$ cat src/rtl/y_ctrl_fsm_if.sv
`default_nettype none
// ------------------------------------------------------------------
// y_ctrl_fsm_if : datapath bundle between y_ctrl_fsm and yIF/yID/yEX/yDM/yWB
// Revision 1.0
// ------------------------------------------------------------------
interface y_ctrl_fsm_if;
  logic        run;
  logic [31:0] ins;
  logic        zero;
  logic [31:0] PCp4;
  logic [31:0] branch;
  logic [31:0] jTarget;
  logic [31:0] PCin;
  logic        RegWrite;
  logic        ALUSrc;
  logic [2:0]  op;
  logic        MemRead;
  logic        MemWrite;
  logic        Mem2Reg;
  logic        illegal;
  logic [2:0]  state;
  logic [31:0] retired;

  modport master (
    input  run, ins, zero, PCp4, branch, jTarget,
    output PCin, RegWrite, ALUSrc, op, MemRead, MemWrite, Mem2Reg, illegal, state, retired
  );

  modport slave (
    output run, ins, zero, PCp4, branch, jTarget,
    input  PCin, RegWrite, ALUSrc, op, MemRead, MemWrite, Mem2Reg, illegal, state, retired
  );
endinterface
`default_nettype wire

$ cat src/rtl/y_ctrl_fsm.sv
`default_nettype none
// ------------------------------------------------------------------
// y_ctrl_fsm : multi-cycle control unit and PC register
// Revision 1.0
// ------------------------------------------------------------------
module y_ctrl_fsm #(
  parameter logic [31:0] RESET_PC = 32'h28
) (
  input  wire logic    clk,
  input  wire logic    reset,
  y_ctrl_fsm_if.master bus
);

  typedef enum logic [2:0] {
    FETCH  = 3'd0,
    DECODE = 3'd1,
    EXEC   = 3'd2,
    MEM    = 3'd3,
    WB     = 3'd4
  } state_t;

  localparam logic [6:0] OPC_R   = 7'h33;
  localparam logic [6:0] OPC_I   = 7'h13;
  localparam logic [6:0] OPC_LW  = 7'h03;
  localparam logic [6:0] OPC_SW  = 7'h23;
  localparam logic [6:0] OPC_BEQ = 7'h63;
  localparam logic [6:0] OPC_JAL = 7'h6F;

  localparam logic [2:0] ALU_ADD = 3'b010;
  localparam logic [2:0] ALU_SUB = 3'b110;
  localparam logic [2:0] ALU_AND = 3'b000;
  localparam logic [2:0] ALU_OR  = 3'b001;
  localparam logic [2:0] ALU_SLT = 3'b111;

  state_t      cur_state;
  state_t      nxt_state;
  logic [31:0] ir;
  logic [31:0] nxt_ir;
  logic [31:0] pc;
  logic [31:0] nxt_pc;
  logic [31:0] ret_cnt;
  logic [31:0] nxt_ret_cnt;

  logic        alu_src;
  logic [2:0]  alu_op;
  logic        reg_write;
  logic        mem_read;
  logic        mem_write;
  logic        mem_to_reg;
  logic        illegal_q;

  logic        dec_alu_src;
  logic [2:0]  dec_op;
  logic        dec_reg_write;
  logic        dec_mem_read;
  logic        dec_mem_write;
  logic        dec_mem_to_reg;
  logic        dec_illegal;

  function automatic logic is_supported(input logic [6:0] opc);
    case (opc)
      OPC_R, OPC_I, OPC_LW, OPC_SW, OPC_BEQ, OPC_JAL: is_supported = 1'b1;
      default:                                        is_supported = 1'b0;
    endcase
  endfunction

  // Shared R/I funct3 map; only R-type honours ir[30] as the sub selector.
  function automatic logic [2:0] funct_op(input logic [2:0] f3, input logic sub_sel);
    case (f3)
      3'b000:  funct_op = sub_sel ? ALU_SUB : ALU_ADD;
      3'b111:  funct_op = ALU_AND;
      3'b110:  funct_op = ALU_OR;
      3'b010:  funct_op = ALU_SLT;
      default: funct_op = ALU_ADD;
    endcase
  endfunction

  always_comb begin
    nxt_state   = cur_state;
    nxt_ir      = ir;
    nxt_pc      = pc;
    nxt_ret_cnt = ret_cnt;
    case (cur_state)
      FETCH: begin
        if (bus.run) begin
          nxt_ir    = bus.ins;
          nxt_state = DECODE;
        end
      end
      DECODE: begin
        if (is_supported(ir[6:0])) begin
          nxt_state = EXEC;
        end else begin
          nxt_pc      = bus.PCp4;
          nxt_ret_cnt = ret_cnt + 32'd1;
          nxt_state   = FETCH;
        end
      end
      EXEC: begin
        case (ir[6:0])
          OPC_LW, OPC_SW: nxt_state = MEM;
          OPC_BEQ: begin
            nxt_pc      = bus.zero ? bus.branch : bus.PCp4;
            nxt_ret_cnt = ret_cnt + 32'd1;
            nxt_state   = FETCH;
          end
          default: nxt_state = WB;
        endcase
      end
      MEM: begin
        if (ir[6:0] == OPC_LW) begin
          nxt_state = WB;
        end else begin
          nxt_pc      = bus.PCp4;
          nxt_ret_cnt = ret_cnt + 32'd1;
          nxt_state   = FETCH;
        end
      end
      WB: begin
        nxt_pc      = (ir[6:0] == OPC_JAL) ? bus.jTarget : bus.PCp4;
        nxt_ret_cnt = ret_cnt + 32'd1;
        nxt_state   = FETCH;
      end
      default: nxt_state = FETCH;
    endcase
  end

  // Decode the controls for the state being entered so they appear registered
  // in the same cycle as that state; ALUSrc/op stay valid through MEM and WB.
  always_comb begin
    dec_alu_src    = 1'b0;
    dec_op         = ALU_ADD;
    dec_reg_write  = 1'b0;
    dec_mem_read   = 1'b0;
    dec_mem_write  = 1'b0;
    dec_mem_to_reg = 1'b0;
    dec_illegal    = 1'b0;
    case (nxt_state)
      DECODE: dec_illegal = !is_supported(nxt_ir[6:0]);
      EXEC, MEM, WB: begin
        case (nxt_ir[6:0])
          OPC_R:   dec_op = funct_op(nxt_ir[14:12], nxt_ir[30]);
          OPC_I: begin
            dec_alu_src = 1'b1;
            dec_op      = funct_op(nxt_ir[14:12], 1'b0);
          end
          OPC_BEQ: dec_op = ALU_SUB;
          default: dec_alu_src = 1'b1;
        endcase
        dec_mem_read   = (nxt_state == MEM) && (nxt_ir[6:0] == OPC_LW);
        dec_mem_write  = (nxt_state == MEM) && (nxt_ir[6:0] == OPC_SW);
        dec_reg_write  = (nxt_state == WB);
        dec_mem_to_reg = (nxt_state == WB) && (nxt_ir[6:0] == OPC_LW);
      end
      default: ;
    endcase
  end

  always_ff @(posedge clk) begin
    if (reset) begin
      cur_state  <= FETCH;
      ir         <= '0;
      pc         <= RESET_PC;
      ret_cnt    <= '0;
      alu_src    <= 1'b0;
      alu_op     <= ALU_ADD;
      reg_write  <= 1'b0;
      mem_read   <= 1'b0;
      mem_write  <= 1'b0;
      mem_to_reg <= 1'b0;
      illegal_q  <= 1'b0;
    end else begin
      cur_state  <= nxt_state;
      ir         <= nxt_ir;
      pc         <= nxt_pc;
      ret_cnt    <= nxt_ret_cnt;
      alu_src    <= dec_alu_src;
      alu_op     <= dec_op;
      reg_write  <= dec_reg_write;
      mem_read   <= dec_mem_read;
      mem_write  <= dec_mem_write;
      mem_to_reg <= dec_mem_to_reg;
      illegal_q  <= dec_illegal;
    end
  end

  assign bus.PCin     = pc;
  assign bus.RegWrite = reg_write;
  assign bus.ALUSrc   = alu_src;
  assign bus.op       = alu_op;
  assign bus.MemRead  = mem_read;
  assign bus.MemWrite = mem_write;
  assign bus.Mem2Reg  = mem_to_reg;
  assign bus.illegal  = illegal_q;
  assign bus.state    = cur_state;
  assign bus.retired  = ret_cnt;

endmodule
`default_nettype wire

$ cat src/flat_wrapper.sv
// flat-port wrapper written by rule: the top's interface ports become plain ports
module y_ctrl_fsm_flat 
#(
  parameter logic [31:0] RESET_PC = 32'h28
)
  (clk, reset, bus_run, bus_ins, bus_zero, bus_PCp4, bus_branch, bus_jTarget, bus_PCin, bus_RegWrite, bus_ALUSrc, bus_op, bus_MemRead, bus_MemWrite, bus_Mem2Reg, bus_illegal, bus_state, bus_retired);
  y_ctrl_fsm_if bus_i ();
  input  wire logic clk;
  input  wire logic reset;
  input wire logic [$bits(bus_i.run)-1:0] bus_run;
  input wire logic [$bits(bus_i.ins)-1:0] bus_ins;
  input wire logic [$bits(bus_i.zero)-1:0] bus_zero;
  input wire logic [$bits(bus_i.PCp4)-1:0] bus_PCp4;
  input wire logic [$bits(bus_i.branch)-1:0] bus_branch;
  input wire logic [$bits(bus_i.jTarget)-1:0] bus_jTarget;
  output wire logic [$bits(bus_i.PCin)-1:0] bus_PCin;
  output wire logic [$bits(bus_i.RegWrite)-1:0] bus_RegWrite;
  output wire logic [$bits(bus_i.ALUSrc)-1:0] bus_ALUSrc;
  output wire logic [$bits(bus_i.op)-1:0] bus_op;
  output wire logic [$bits(bus_i.MemRead)-1:0] bus_MemRead;
  output wire logic [$bits(bus_i.MemWrite)-1:0] bus_MemWrite;
  output wire logic [$bits(bus_i.Mem2Reg)-1:0] bus_Mem2Reg;
  output wire logic [$bits(bus_i.illegal)-1:0] bus_illegal;
  output wire logic [$bits(bus_i.state)-1:0] bus_state;
  output wire logic [$bits(bus_i.retired)-1:0] bus_retired;
  assign bus_i.run = bus_run;
  assign bus_i.ins = bus_ins;
  assign bus_i.zero = bus_zero;
  assign bus_i.PCp4 = bus_PCp4;
  assign bus_i.branch = bus_branch;
  assign bus_i.jTarget = bus_jTarget;
  assign bus_PCin = bus_i.PCin;
  assign bus_RegWrite = bus_i.RegWrite;
  assign bus_ALUSrc = bus_i.ALUSrc;
  assign bus_op = bus_i.op;
  assign bus_MemRead = bus_i.MemRead;
  assign bus_MemWrite = bus_i.MemWrite;
  assign bus_Mem2Reg = bus_i.Mem2Reg;
  assign bus_illegal = bus_i.illegal;
  assign bus_state = bus_i.state;
  assign bus_retired = bus_i.retired;
  y_ctrl_fsm #(.RESET_PC(RESET_PC)) u_core (.clk(clk), .reset(reset), .bus(bus_i));
endmodule
$ cat config.mk
export PLATFORM = ihp-sg13g2
export DESIGN_NAME = y_ctrl_fsm_flat
export DESIGN_NICKNAME = d
export VERILOG_FILES = /design/src/rtl/y_ctrl_fsm_if.sv /design/src/rtl/y_ctrl_fsm.sv /design/src/flat_wrapper.sv
export SDC_FILE = /design/constraint.sdc
export NUM_CORES = 1
export LEC_CHECK = 0
export BUFFER_PORTS_ARGS = -buffer_cell sg13g2_buf_4
export CORE_ASPECT_RATIO = 1.25
export CORE_UTILIZATION = 45
export DETAILED_ROUTE_END_ITERATION = 10
export PLACE_DENSITY = 0.72
export SLEW_MARGIN = 20
export SYNTH_ARGS = -nofsm -noshare
export SYNTH_HDL_FRONTEND = slang
export SYNTH_SLANG_ARGS = --single-unit
export TNS_END_PERCENT = 50
$ cat constraint.sdc
create_clock -name clk -period 2.2 [get_ports clk]
set_input_delay 0.44 -clock clk [delete_from_list [all_inputs] [get_ports clk]]
set_output_delay 0.44 -clock clk [all_outputs]
set_load 0.01 [all_outputs]
==> reports/results.txt, run 1 <==
pwr dens = 328 mW/mm2
Seq cells post-synth = 87
H-tree level count = 4
worst-skew pair later-pin latency = 290 ps
number of diodes = 0
run status = complete, but fails checks
CTS max path bufs = 2
number of global-route vias before repair = 4500
row cnt = 39
global route overflow = 0
CP arrival = 2020 ps
Lkg Pwr = 431 nW
initial antenna violation count = 0
Final nets = 931
drt total wl = 19000 um
post-CTS setup buffer count = 0
GP Congestion = 0.506
fillcell total = 838
Synth area leaders = dfrbpq_1 52%, nand2_1 7.8%, xor2_1 5.3%
CTS tree = done
CP max stage delay = 310 ps
Total GRT Usage = 0.0891
Final Hold Vio Count = 0
Max IR drop VDD = 8.31 mV
Reg2Reg Setup Slack = 350 ps
Final setup viols = 0
Pins Over Slew Limit = 0
hold buffer count at CTS = 0
CP cell instances = nand2b_1 > or4_1 > a221oi_1 > buf_4 > buf_1 > nand4_1 > xor2_1 > nor2_1
CP Capture Point = u_core.bus.retired[21]
Buffers & Inverters on Critical Path = 2
WP depth = 8
post-route cell area = 0.0125 mm2
Final Skew = 6.32 ps
largest net degree at the start of global routing = 17
r2r worst-path depth = 8
Top delay family on crit path = simple AND/OR/NAND/NOR gates
post-route DRC violation count = 0
slowest CP cell = a221oi_1
violated checks = fanout limit
ys flop type = dfrbpq_1
critical path class = reg2reg
routed len/inst = 23.5 um
CP Launch Type = flip-flop
post-CTS sizing = 0
chip width = 156 um
DRT iter0 DRCs = 179
HP Class = reg2reg
Req. time, crit path = 2370 ps
Ports = 208
CP Max Fanout = 8
fmax = 541 MHz
max_cap viols = 0
Worst setup EP type = flip-flop
Yosys cell types = 30
worst r2r dst = u_core.bus.retired[21]
Worst slew margin = 0.847
Synth Warn # = 1
number of vias per cell = 5.35
placed cell area = 0.0117 mm2
first-pass GRT wire length = 29500 um
r2r startpoint = u_core.bus.state[2]
crit path setup slack, layout = 351 ps
sequential-to-total area share from yosys stat = 0.516
clk slew on worst S/H paths = 30 ps
Cells after Synth = 500
syn avg cell area = 16.5 um2
area of the mapped netlist = 0.00826 mm2
Die H = 186 um
antenna-violating nets left = 0
layout cell share with drive strength beyond 1 = 0.257
initial cell density of the core = 0.465
core area = 0.0178 mm2
I/O Buffers = 186
Layout area overhead = 50.7%
Final period util = 0.841
drt pass-1 iters = 4
worst-margin pin slew = 384 ps
final setup TNS = 0 ps
num tapcells = 0
RSZ-0062 raised after global routing = false
CTS Sinks = 87
max-fanout violation count = 1
Post-DP HPWL = 16200 um
TritonCTS buffer count = 17
overall die area = 0.0291 mm2
post-placement worst setup slack = 347 ps
root buffer cell = buf_8
DR vias = 4315
area share of the largest cell type after synthesis = 0.516
Critical path origin = u_core.bus.state[2]
fin crit period = 1850 ps
Synth area leader = dfrbpq_1
-- area by class of cell --
cell class,count,area [um2],area share
Sequential cell,87,4260,0.342
Tie cell,87,631,0.0507
Clock buffer,17,749,0.0602
Timing Repair Buffer,231,3050,0.245
Inverter,4,21.8,0.00175
Clock inverter,9,49.0,0.00393
Multi-Input combinational cell,371,3690,0.296
-- sequential cells by signal, summed over array words and instances, names as in the netlist --
signal,cells
u_core.bus.PCin,32
u_core.bus.illegal,1
u_core.bus.Mem2Reg,1
u_core.ir,11
u_core.bus.MemRead,1
u_core.bus.state,3
u_core.bus.ALUSrc,1
u_core.bus.RegWrite,1
u_core.bus.MemWrite,1
u_core.bus.retired,32
u_core.bus.op,3
-- tightest hold or removal path: stages, from the launching register on --
cell	delay, ps
dfrbpq_1	180
nand2_1	30
a21oi_1	50
-- Yosys cell counts (4+ instances only) --
library cell  number
a21o_1            32
and2_1             7
nand2b_1           4
nor3_1            10
a21oi_1           43
nor2b_1           10
nand4_1           11
a22oi_1           34
nand3_1           22
mux2_1             9
and4_1             4
dfrbpq_1          87
inv_1              4
and3_1             5
xor2_1            30
nand2_1           89
buf_2              4
nor2_1            41
buf_1             32
-- how the worst min path moves through the flow --
stage,startpoint,to,slack (ps),depth (start not counted)
3_3_place_gp,u_core.bus.PCin[18],u_core.bus.PCin[18],280,2
6_report,u_core.bus.PCin[10],u_core.bus.PCin[10],290,2
2_1_floorplan,u_core.ir[30],u_core.ir[30],280,2
5_1_grt,u_core.bus.PCin[28],u_core.bus.PCin[28],300,2
3_5_place_dp,u_core.bus.PCin[18],u_core.bus.PCin[18],290,2
4_1_cts,u_core.bus.PCin[20],u_core.bus.PCin[20],300,2
-- power by group --
part	switching, mW	internal (mW)	total, mW
Sequential	0.0178	2.19	2.20
Clock	0.488	1.10	1.59
Combinational	0.121	0.170	0.291
-- metrics by stage --
| step | hold WS (ps) | utilization | instances | total power [mW] |
|---|---|---|---|---|
| 3_5_place_dp | 288 | 0.656 | 780 | 2.51 |
| 5_1_grt | 304 | 0.701 | 806 | 4.20 |
| 4_1_cts | 297 | 0.701 | 806 | 4.12 |
| 2_1_floorplan | 276 | - | 586 | 2.33 |
| 3_3_place_gp | 284 | 0.656 | 780 | 2.51 |
| 6_report | 293 | 0.701 | 806 | 4.08 |
-- cell usage in the layout (no fill, tap or decap), types with 5 or more instances in the layout --
cell	n
buf_4	187
nand2_1	89
dfrbpq_1	87
tiehi	87
a21oi_1	43
buf_1	42
nor2_1	41
a22oi_1	34
a21o_1	32
xor2_1	30
nand3_1	22
buf_16	16
inv_1	13
nand4_1	11
nor2b_1	10
nor3_1	10
mux2_1	9
and2_1	7
and3_1	5
-- cells by family after synthesis --
family / after synthesis / synth area share
AOI/OAI and AO/OA: 114 / 0.149
xor gates and xnor gates: 31 / 0.0545
buffers and inverters: 41 / 0.0369
DFF: 87 / 0.516
muxes: 9 / 0.0198
other: 1 / 0.000879
and+or+nand+nor: 217 / 0.223
-- layer usage --
layer   vias up  share of wire  GRT usage  routed length, um
Metal1     2329              -          -                  -
Metal2     1899           0.51      0.223               9750
Metal3       85           0.46      0.142               8760
Metal4        2          0.022   0.000628                422
Metal5        -         0.0017          0                 32
No activity file was read; power rests on OpenSTA's default activity.
==> run 2, diff against run 1 <==
==> constraint.sdc (replaced) <==
create_clock -name clk -period 1.82 [get_ports clk]
set_input_delay 0.364 -clock clk [delete_from_list [all_inputs] [get_ports clk]]
set_output_delay 0.364 -clock clk [all_outputs]
set_load 0.01 [all_outputs]
==> reports/results.txt, run 2 (synthesis gave the netlist of run 1 again) <==
num tapcells = 0
GR peak layer = Metal2
Post-DP HPWL = 16400 um
clk slew on worst S/H paths = 30 ps
Req. time, crit path = 1980 ps
overall die area = 0.0291 mm2
CP Launch Type = flip-flop
DRT iter0 DRCs = 211
GP Congestion = 0.505
Critical path origin = u_core.bus.state[2]
H-tree level count = 4
grt Metal2 use = 0.229
most common cell after layout, fill and taps aside = buf_4
Lkg Pwr = 420 nW
run status = complete, but fails checks
Final period util = 0.889
Hold Startpoint = bus_ins[30]
RSZ-0062 raised after global routing = false
number of global-route vias before repair = 4518
fmax = 618 MHz
Worst setup EP type = flip-flop
TritonCTS buffer count = 17
hold buffer count at CTS = 0
crit path setup slack, layout = 201 ps
Max IR drop VDD = 5.25 mV
r2r startpoint = u_core.bus.state[2]
drt total wl = 19500 um
max-fanout violation count = 1
Worst slew margin = 0.870
number of vias per cell = 5.31
worst-margin pin slew = 326 ps
number of diodes = 0
fin crit period = 1620 ps
chip width = 156 um
critical path class = reg2reg
Ports = 208
routed len/inst = 23.8 um
pwr dens = 394 mW/mm2
worst-skew pair later-pin latency = 290 ps
Metal3 usage in global routing = 0.141
final setup TNS = 0 ps
global route overflow = 0
HP Class = in2reg
initial cell density of the core = 0.465
Final setup viols = 0
DR vias = 4349
CTS Sinks = 87
Final Hold Vio Count = 0
total power draw = 4.94 mW
max_cap viols = 0
Metal4 usage = 0.00173
first-pass GRT wire length = 30200 um
CP Max Fanout = 8
largest net degree at the start of global routing = 17
antenna-violating nets left = 0
CP arrival = 1780 ps
most frequent cells in the layout = 186 x buf_4, 89 x nand2_1, 87 x dfrbpq_1, 87 x tiehi, 56 x buf_1
row cnt = 39
Pins Over Slew Limit = 0
drt pass-1 iters = 4
initial antenna violation count = 0
Final nets = 944
CTS max path bufs = 2
CTS tree = done
post-route DRC violation count = 0
I/O Buffers = 186
violated checks = fanout limit
Die H = 186 um
layout cell share with drive strength beyond 1 = 0.254
core area = 0.0178 mm2
Final Skew = 4.61 ps
post-placement worst setup slack = 186 ps
Layout area overhead = 52.0%
Total GRT Usage = 0.0906
root buffer cell = buf_8
==> run 2: cell types whose count changed in the layout (fill, tap and decap cells not counted) <==
cell / previous run / this run
nor4_1: 3 / 2
buf_4: 187 / 186
nor4_2: 1 / 2
nand2b_1: 4 / 3
buf_1: 42 / 56
nand2b_2: 0 / 1
==> run 2: area by class of cell <==
| class | count | area [um2] |
|---|---|---|
| fill | 860 | 5210 |
| sequential | 87 | 4260 |
| multi-input combinational | 371 | 3700 |
| timing repair buffer | 244 | 3140 |
| clock buffer | 17 | 749 |
| tie | 87 | 631 |
| clock inverter | 9 | 49.0 |
| inverter | 4 | 21.8 |
==> run 2: what timing repair did <==
action                                  4_1_cts  5_1_grt
resized for setup                             0        2
endpoints found under the setup margin        0        5
setup buffers                                 0        0
==> run 2: through the flow <==
| step | area [um2] | utilization | cells | hold slack [ps] |
|---|---|---|---|---|
| final | 12600 | 0.707 | 819 | 250 |
| after global routing | 12600 | 0.707 | 819 | 246 |
| after CTS | 12500 | 0.706 | 819 | 237 |
| after detailed placement | 11700 | 0.661 | 793 | 291 |
| after global placement | 11700 | 0.661 | 793 | 284 |
| after floorplan | 8890 | - | 586 | 276 |
==> run 2: worst paths after layout <==
path / end / slack (ps) / depth (start not counted)
max: u_core.bus.retired[5] / 200 / 9
min: u_core.ir[30] / 250 / 3
max reg2reg: u_core.bus.retired[5] / 200 / 9
min reg2reg: u_core.bus.PCin[19] / 300 / 2
==> run 2: critical path, stage by stage, from the launching register on <==
cell and delay (ps):
dfrbpq_1 230, nand2b_2 170, or4_1 220, a221oi_1 130, buf_2 170, buf_1 180
buf_1 120, nand3_1 90, xor2_1 110, nor2_1 60
==> run 2: routing by layer <==
layer | part of all wire | routed length (um)
Metal2 | 0.52 | 10100
Metal3 | 0.46 | 8860
Metal4 | 0.025 | 480
Metal5 | 0 | 0
==> run 2: power breakdown <==
group          internal (mW)  total, mW  switching, mW
combinational          0.205      0.353          0.148
clock                   1.33       1.93          0.598
sequential              2.64       2.66         0.0220
==> run 3, diff against run 2 <==
--- a/config.mk
+++ b/config.mk
@@ -9,8 +9,9 @@
 export CORE_ASPECT_RATIO = 1.25
 export CORE_UTILIZATION = 45
 export DETAILED_ROUTE_END_ITERATION = 10
+export GPL_TIMING_DRIVEN = 0
 export PLACE_DENSITY = 0.72
-export SLEW_MARGIN = 20
+export SLEW_MARGIN = 30
 export SYNTH_ARGS = -nofsm -noshare
 export SYNTH_HDL_FRONTEND = slang
 export SYNTH_SLANG_ARGS = --single-unit
==> reports/results.txt, run 3 (synthesis gave the netlist of run 1 again) <==
Ports = 208
fmax = 584 MHz
GP Congestion = 0.510
max-fanout violation count = 1
Pins Over Slew Limit = 0
antenna-violating nets left = 0
DRT iter0 DRCs = 264
sequential power share = 0.537
final setup TNS = 0 ps
H-tree level count = 4
max_cap viols = 0
Metal4 WL = 560 um
net switching power = 0.777 mW
HP Class = in2reg
core area = 0.0178 mm2
drt total wl = 20400 um
layout cell share with drive strength beyond 1 = 0.258
r2r startpoint = u_core.bus.retired[0]
CTS tree = done
CP max stage delay = 320 ps
Final Hold Vio Count = 0
most common cell after layout, fill and taps aside = buf_4
global route overflow = 0
worst hold endpoint = u_core.bus.state[2]
Buffers & Inverters on Critical Path = 1
overall die area = 0.0291 mm2
RSZ-0062 raised after global routing = true
Total GRT Usage = 0.0953
fin crit period = 1710 ps
post-route cell area = 0.0126 mm2
Hold Startpoint = reset
wl on Metal2 = 10700 um
DR vias = 4472
slowest CP cell = nor4_2
Final nets = 952
CP Launch Type = flip-flop
total power draw = 4.96 mW
number of global-route vias before repair = 4515
Final Skew = 3.42 ps
I/O Buffers = 186
root buffer cell = buf_8
Req. time, crit path = 1980 ps
number of vias per cell = 5.41
first-pass GRT wire length = 31100 um
placed cell area = 0.0118 mm2
Layout area overhead = 52.6%
worst-skew pair later-pin latency = 290 ps
number of diodes = 0
WHS Path Cells = 2
Die H = 186 um
sw frac = 0.157
Layout Utilization = 0.710
worst hold slack = 218 ps
routed len/inst = 24.7 um
most frequent cells in the layout = 187 x buf_4, 89 x nand2_1, 87 x dfrbpq_1, 87 x tiehi, 58 x buf_1
CTS Sinks = 87
worst r2r dst = u_core.bus.retired[31]
Lkg Pwr = 424 nW
Pint = 4.18 mW
CP arrival = 1870 ps
Top delay family on crit path = simple AND/OR/NAND/NOR gates
initial antenna violation count = 0
Final period util = 0.940
Post-DP HPWL = 17500 um
Final setup viols = 0
r2r worst-path depth = 7
largest net degree at the start of global routing = 17
Worst setup EP type = flip-flop
post-route DRC violation count = 0
critical path class = reg2reg
initial cell density of the core = 0.465
DR WL Metal3 = 9130 um
pwr dens = 393 mW/mm2
clock share of power = 0.389
worst-margin pin slew = 382 ps
clk slew on worst S/H paths = 30 ps
run status = complete, but fails checks
row cnt = 39
CP Max Fanout = 8
drt pass-1 iters = 6
Worst slew margin = 0.848
Max IR drop VDD = 8.02 mV
TritonCTS buffer count = 17
Reg2Reg Setup Slack = 110 ps
CTS max path bufs = 2
CP cell instances = and3_1 > buf_4 > nand4_1 > nor4_2 > nand3_1 > or3_1 > a21oi_1
chip width = 156 um
violated checks = fanout limit
num tapcells = 0
Combinational Power Share = 0.074
hold buffer count at CTS = 0
==> run 3: stage by stage <==
stage / setup slack [ps] / std cells
after floorplan: 384 / 586
after global placement: 121 / 772
after detailed placement: 3.69 / 801
after CTS: 56.6 / 827
after global routing: -47.5 / 827
final: 108 / 827
==> run 3: what timing repair did <==
item	4_1_cts	5_1_grt
endpoints found under the setup margin	1	13
pin swaps	0	1
resized for setup	1	3
setup buffers	0	0
==> run 3: layer usage <==
layer / share of wire / track usage / vias up
Metal2: 0.52 / 0.246 / 2006
Metal3: 0.45 / 0.145 / 91
Metal1: - / - / 2375
Metal4: 0.027 / 0.00188 / 0
Metal5: 0 / 0 / -
==> run 3: layout make-up <==
class                      count  area, um2
clock buffer                  17        749
clock inverter                 9       49.0
tie                           87        631
multi-input combinational    371       3690
timing repair buffer         215       2920
sequential                    87       4260
fill                         820       5160
inverter                       4       21.8
buffer                        37        283
==> run 3: worst max path at each step <==
| stage | start | endpoint | cells after the start |
|---|---|---|---|
| final | u_core.bus.retired[0] | u_core.bus.retired[31] | 7 |
| after global routing | u_core.bus.retired[0] | u_core.bus.retired[31] | 7 |
| after CTS | u_core.bus.retired[0] | u_core.bus.retired[31] | 7 |
| after detailed placement | u_core.bus.state[2] | u_core.bus.retired[21] | 9 |
| after global placement | u_core.bus.retired[1] | u_core.bus.retired[31] | 7 |
| after floorplan | u_core.bus.retired[0] | u_core.bus.retired[31] | 7 |
==> run 3: power by group through the flow <==
stage	clock network, mW	registers (mW)	logic [mW]
floorplan	0	2.69	0.133
global placement	0	2.68	0.347
detailed placement	0	2.68	0.366
CTS	1.96	2.66	0.367
global route	2.04	2.66	0.402
finish	1.93	2.66	0.367
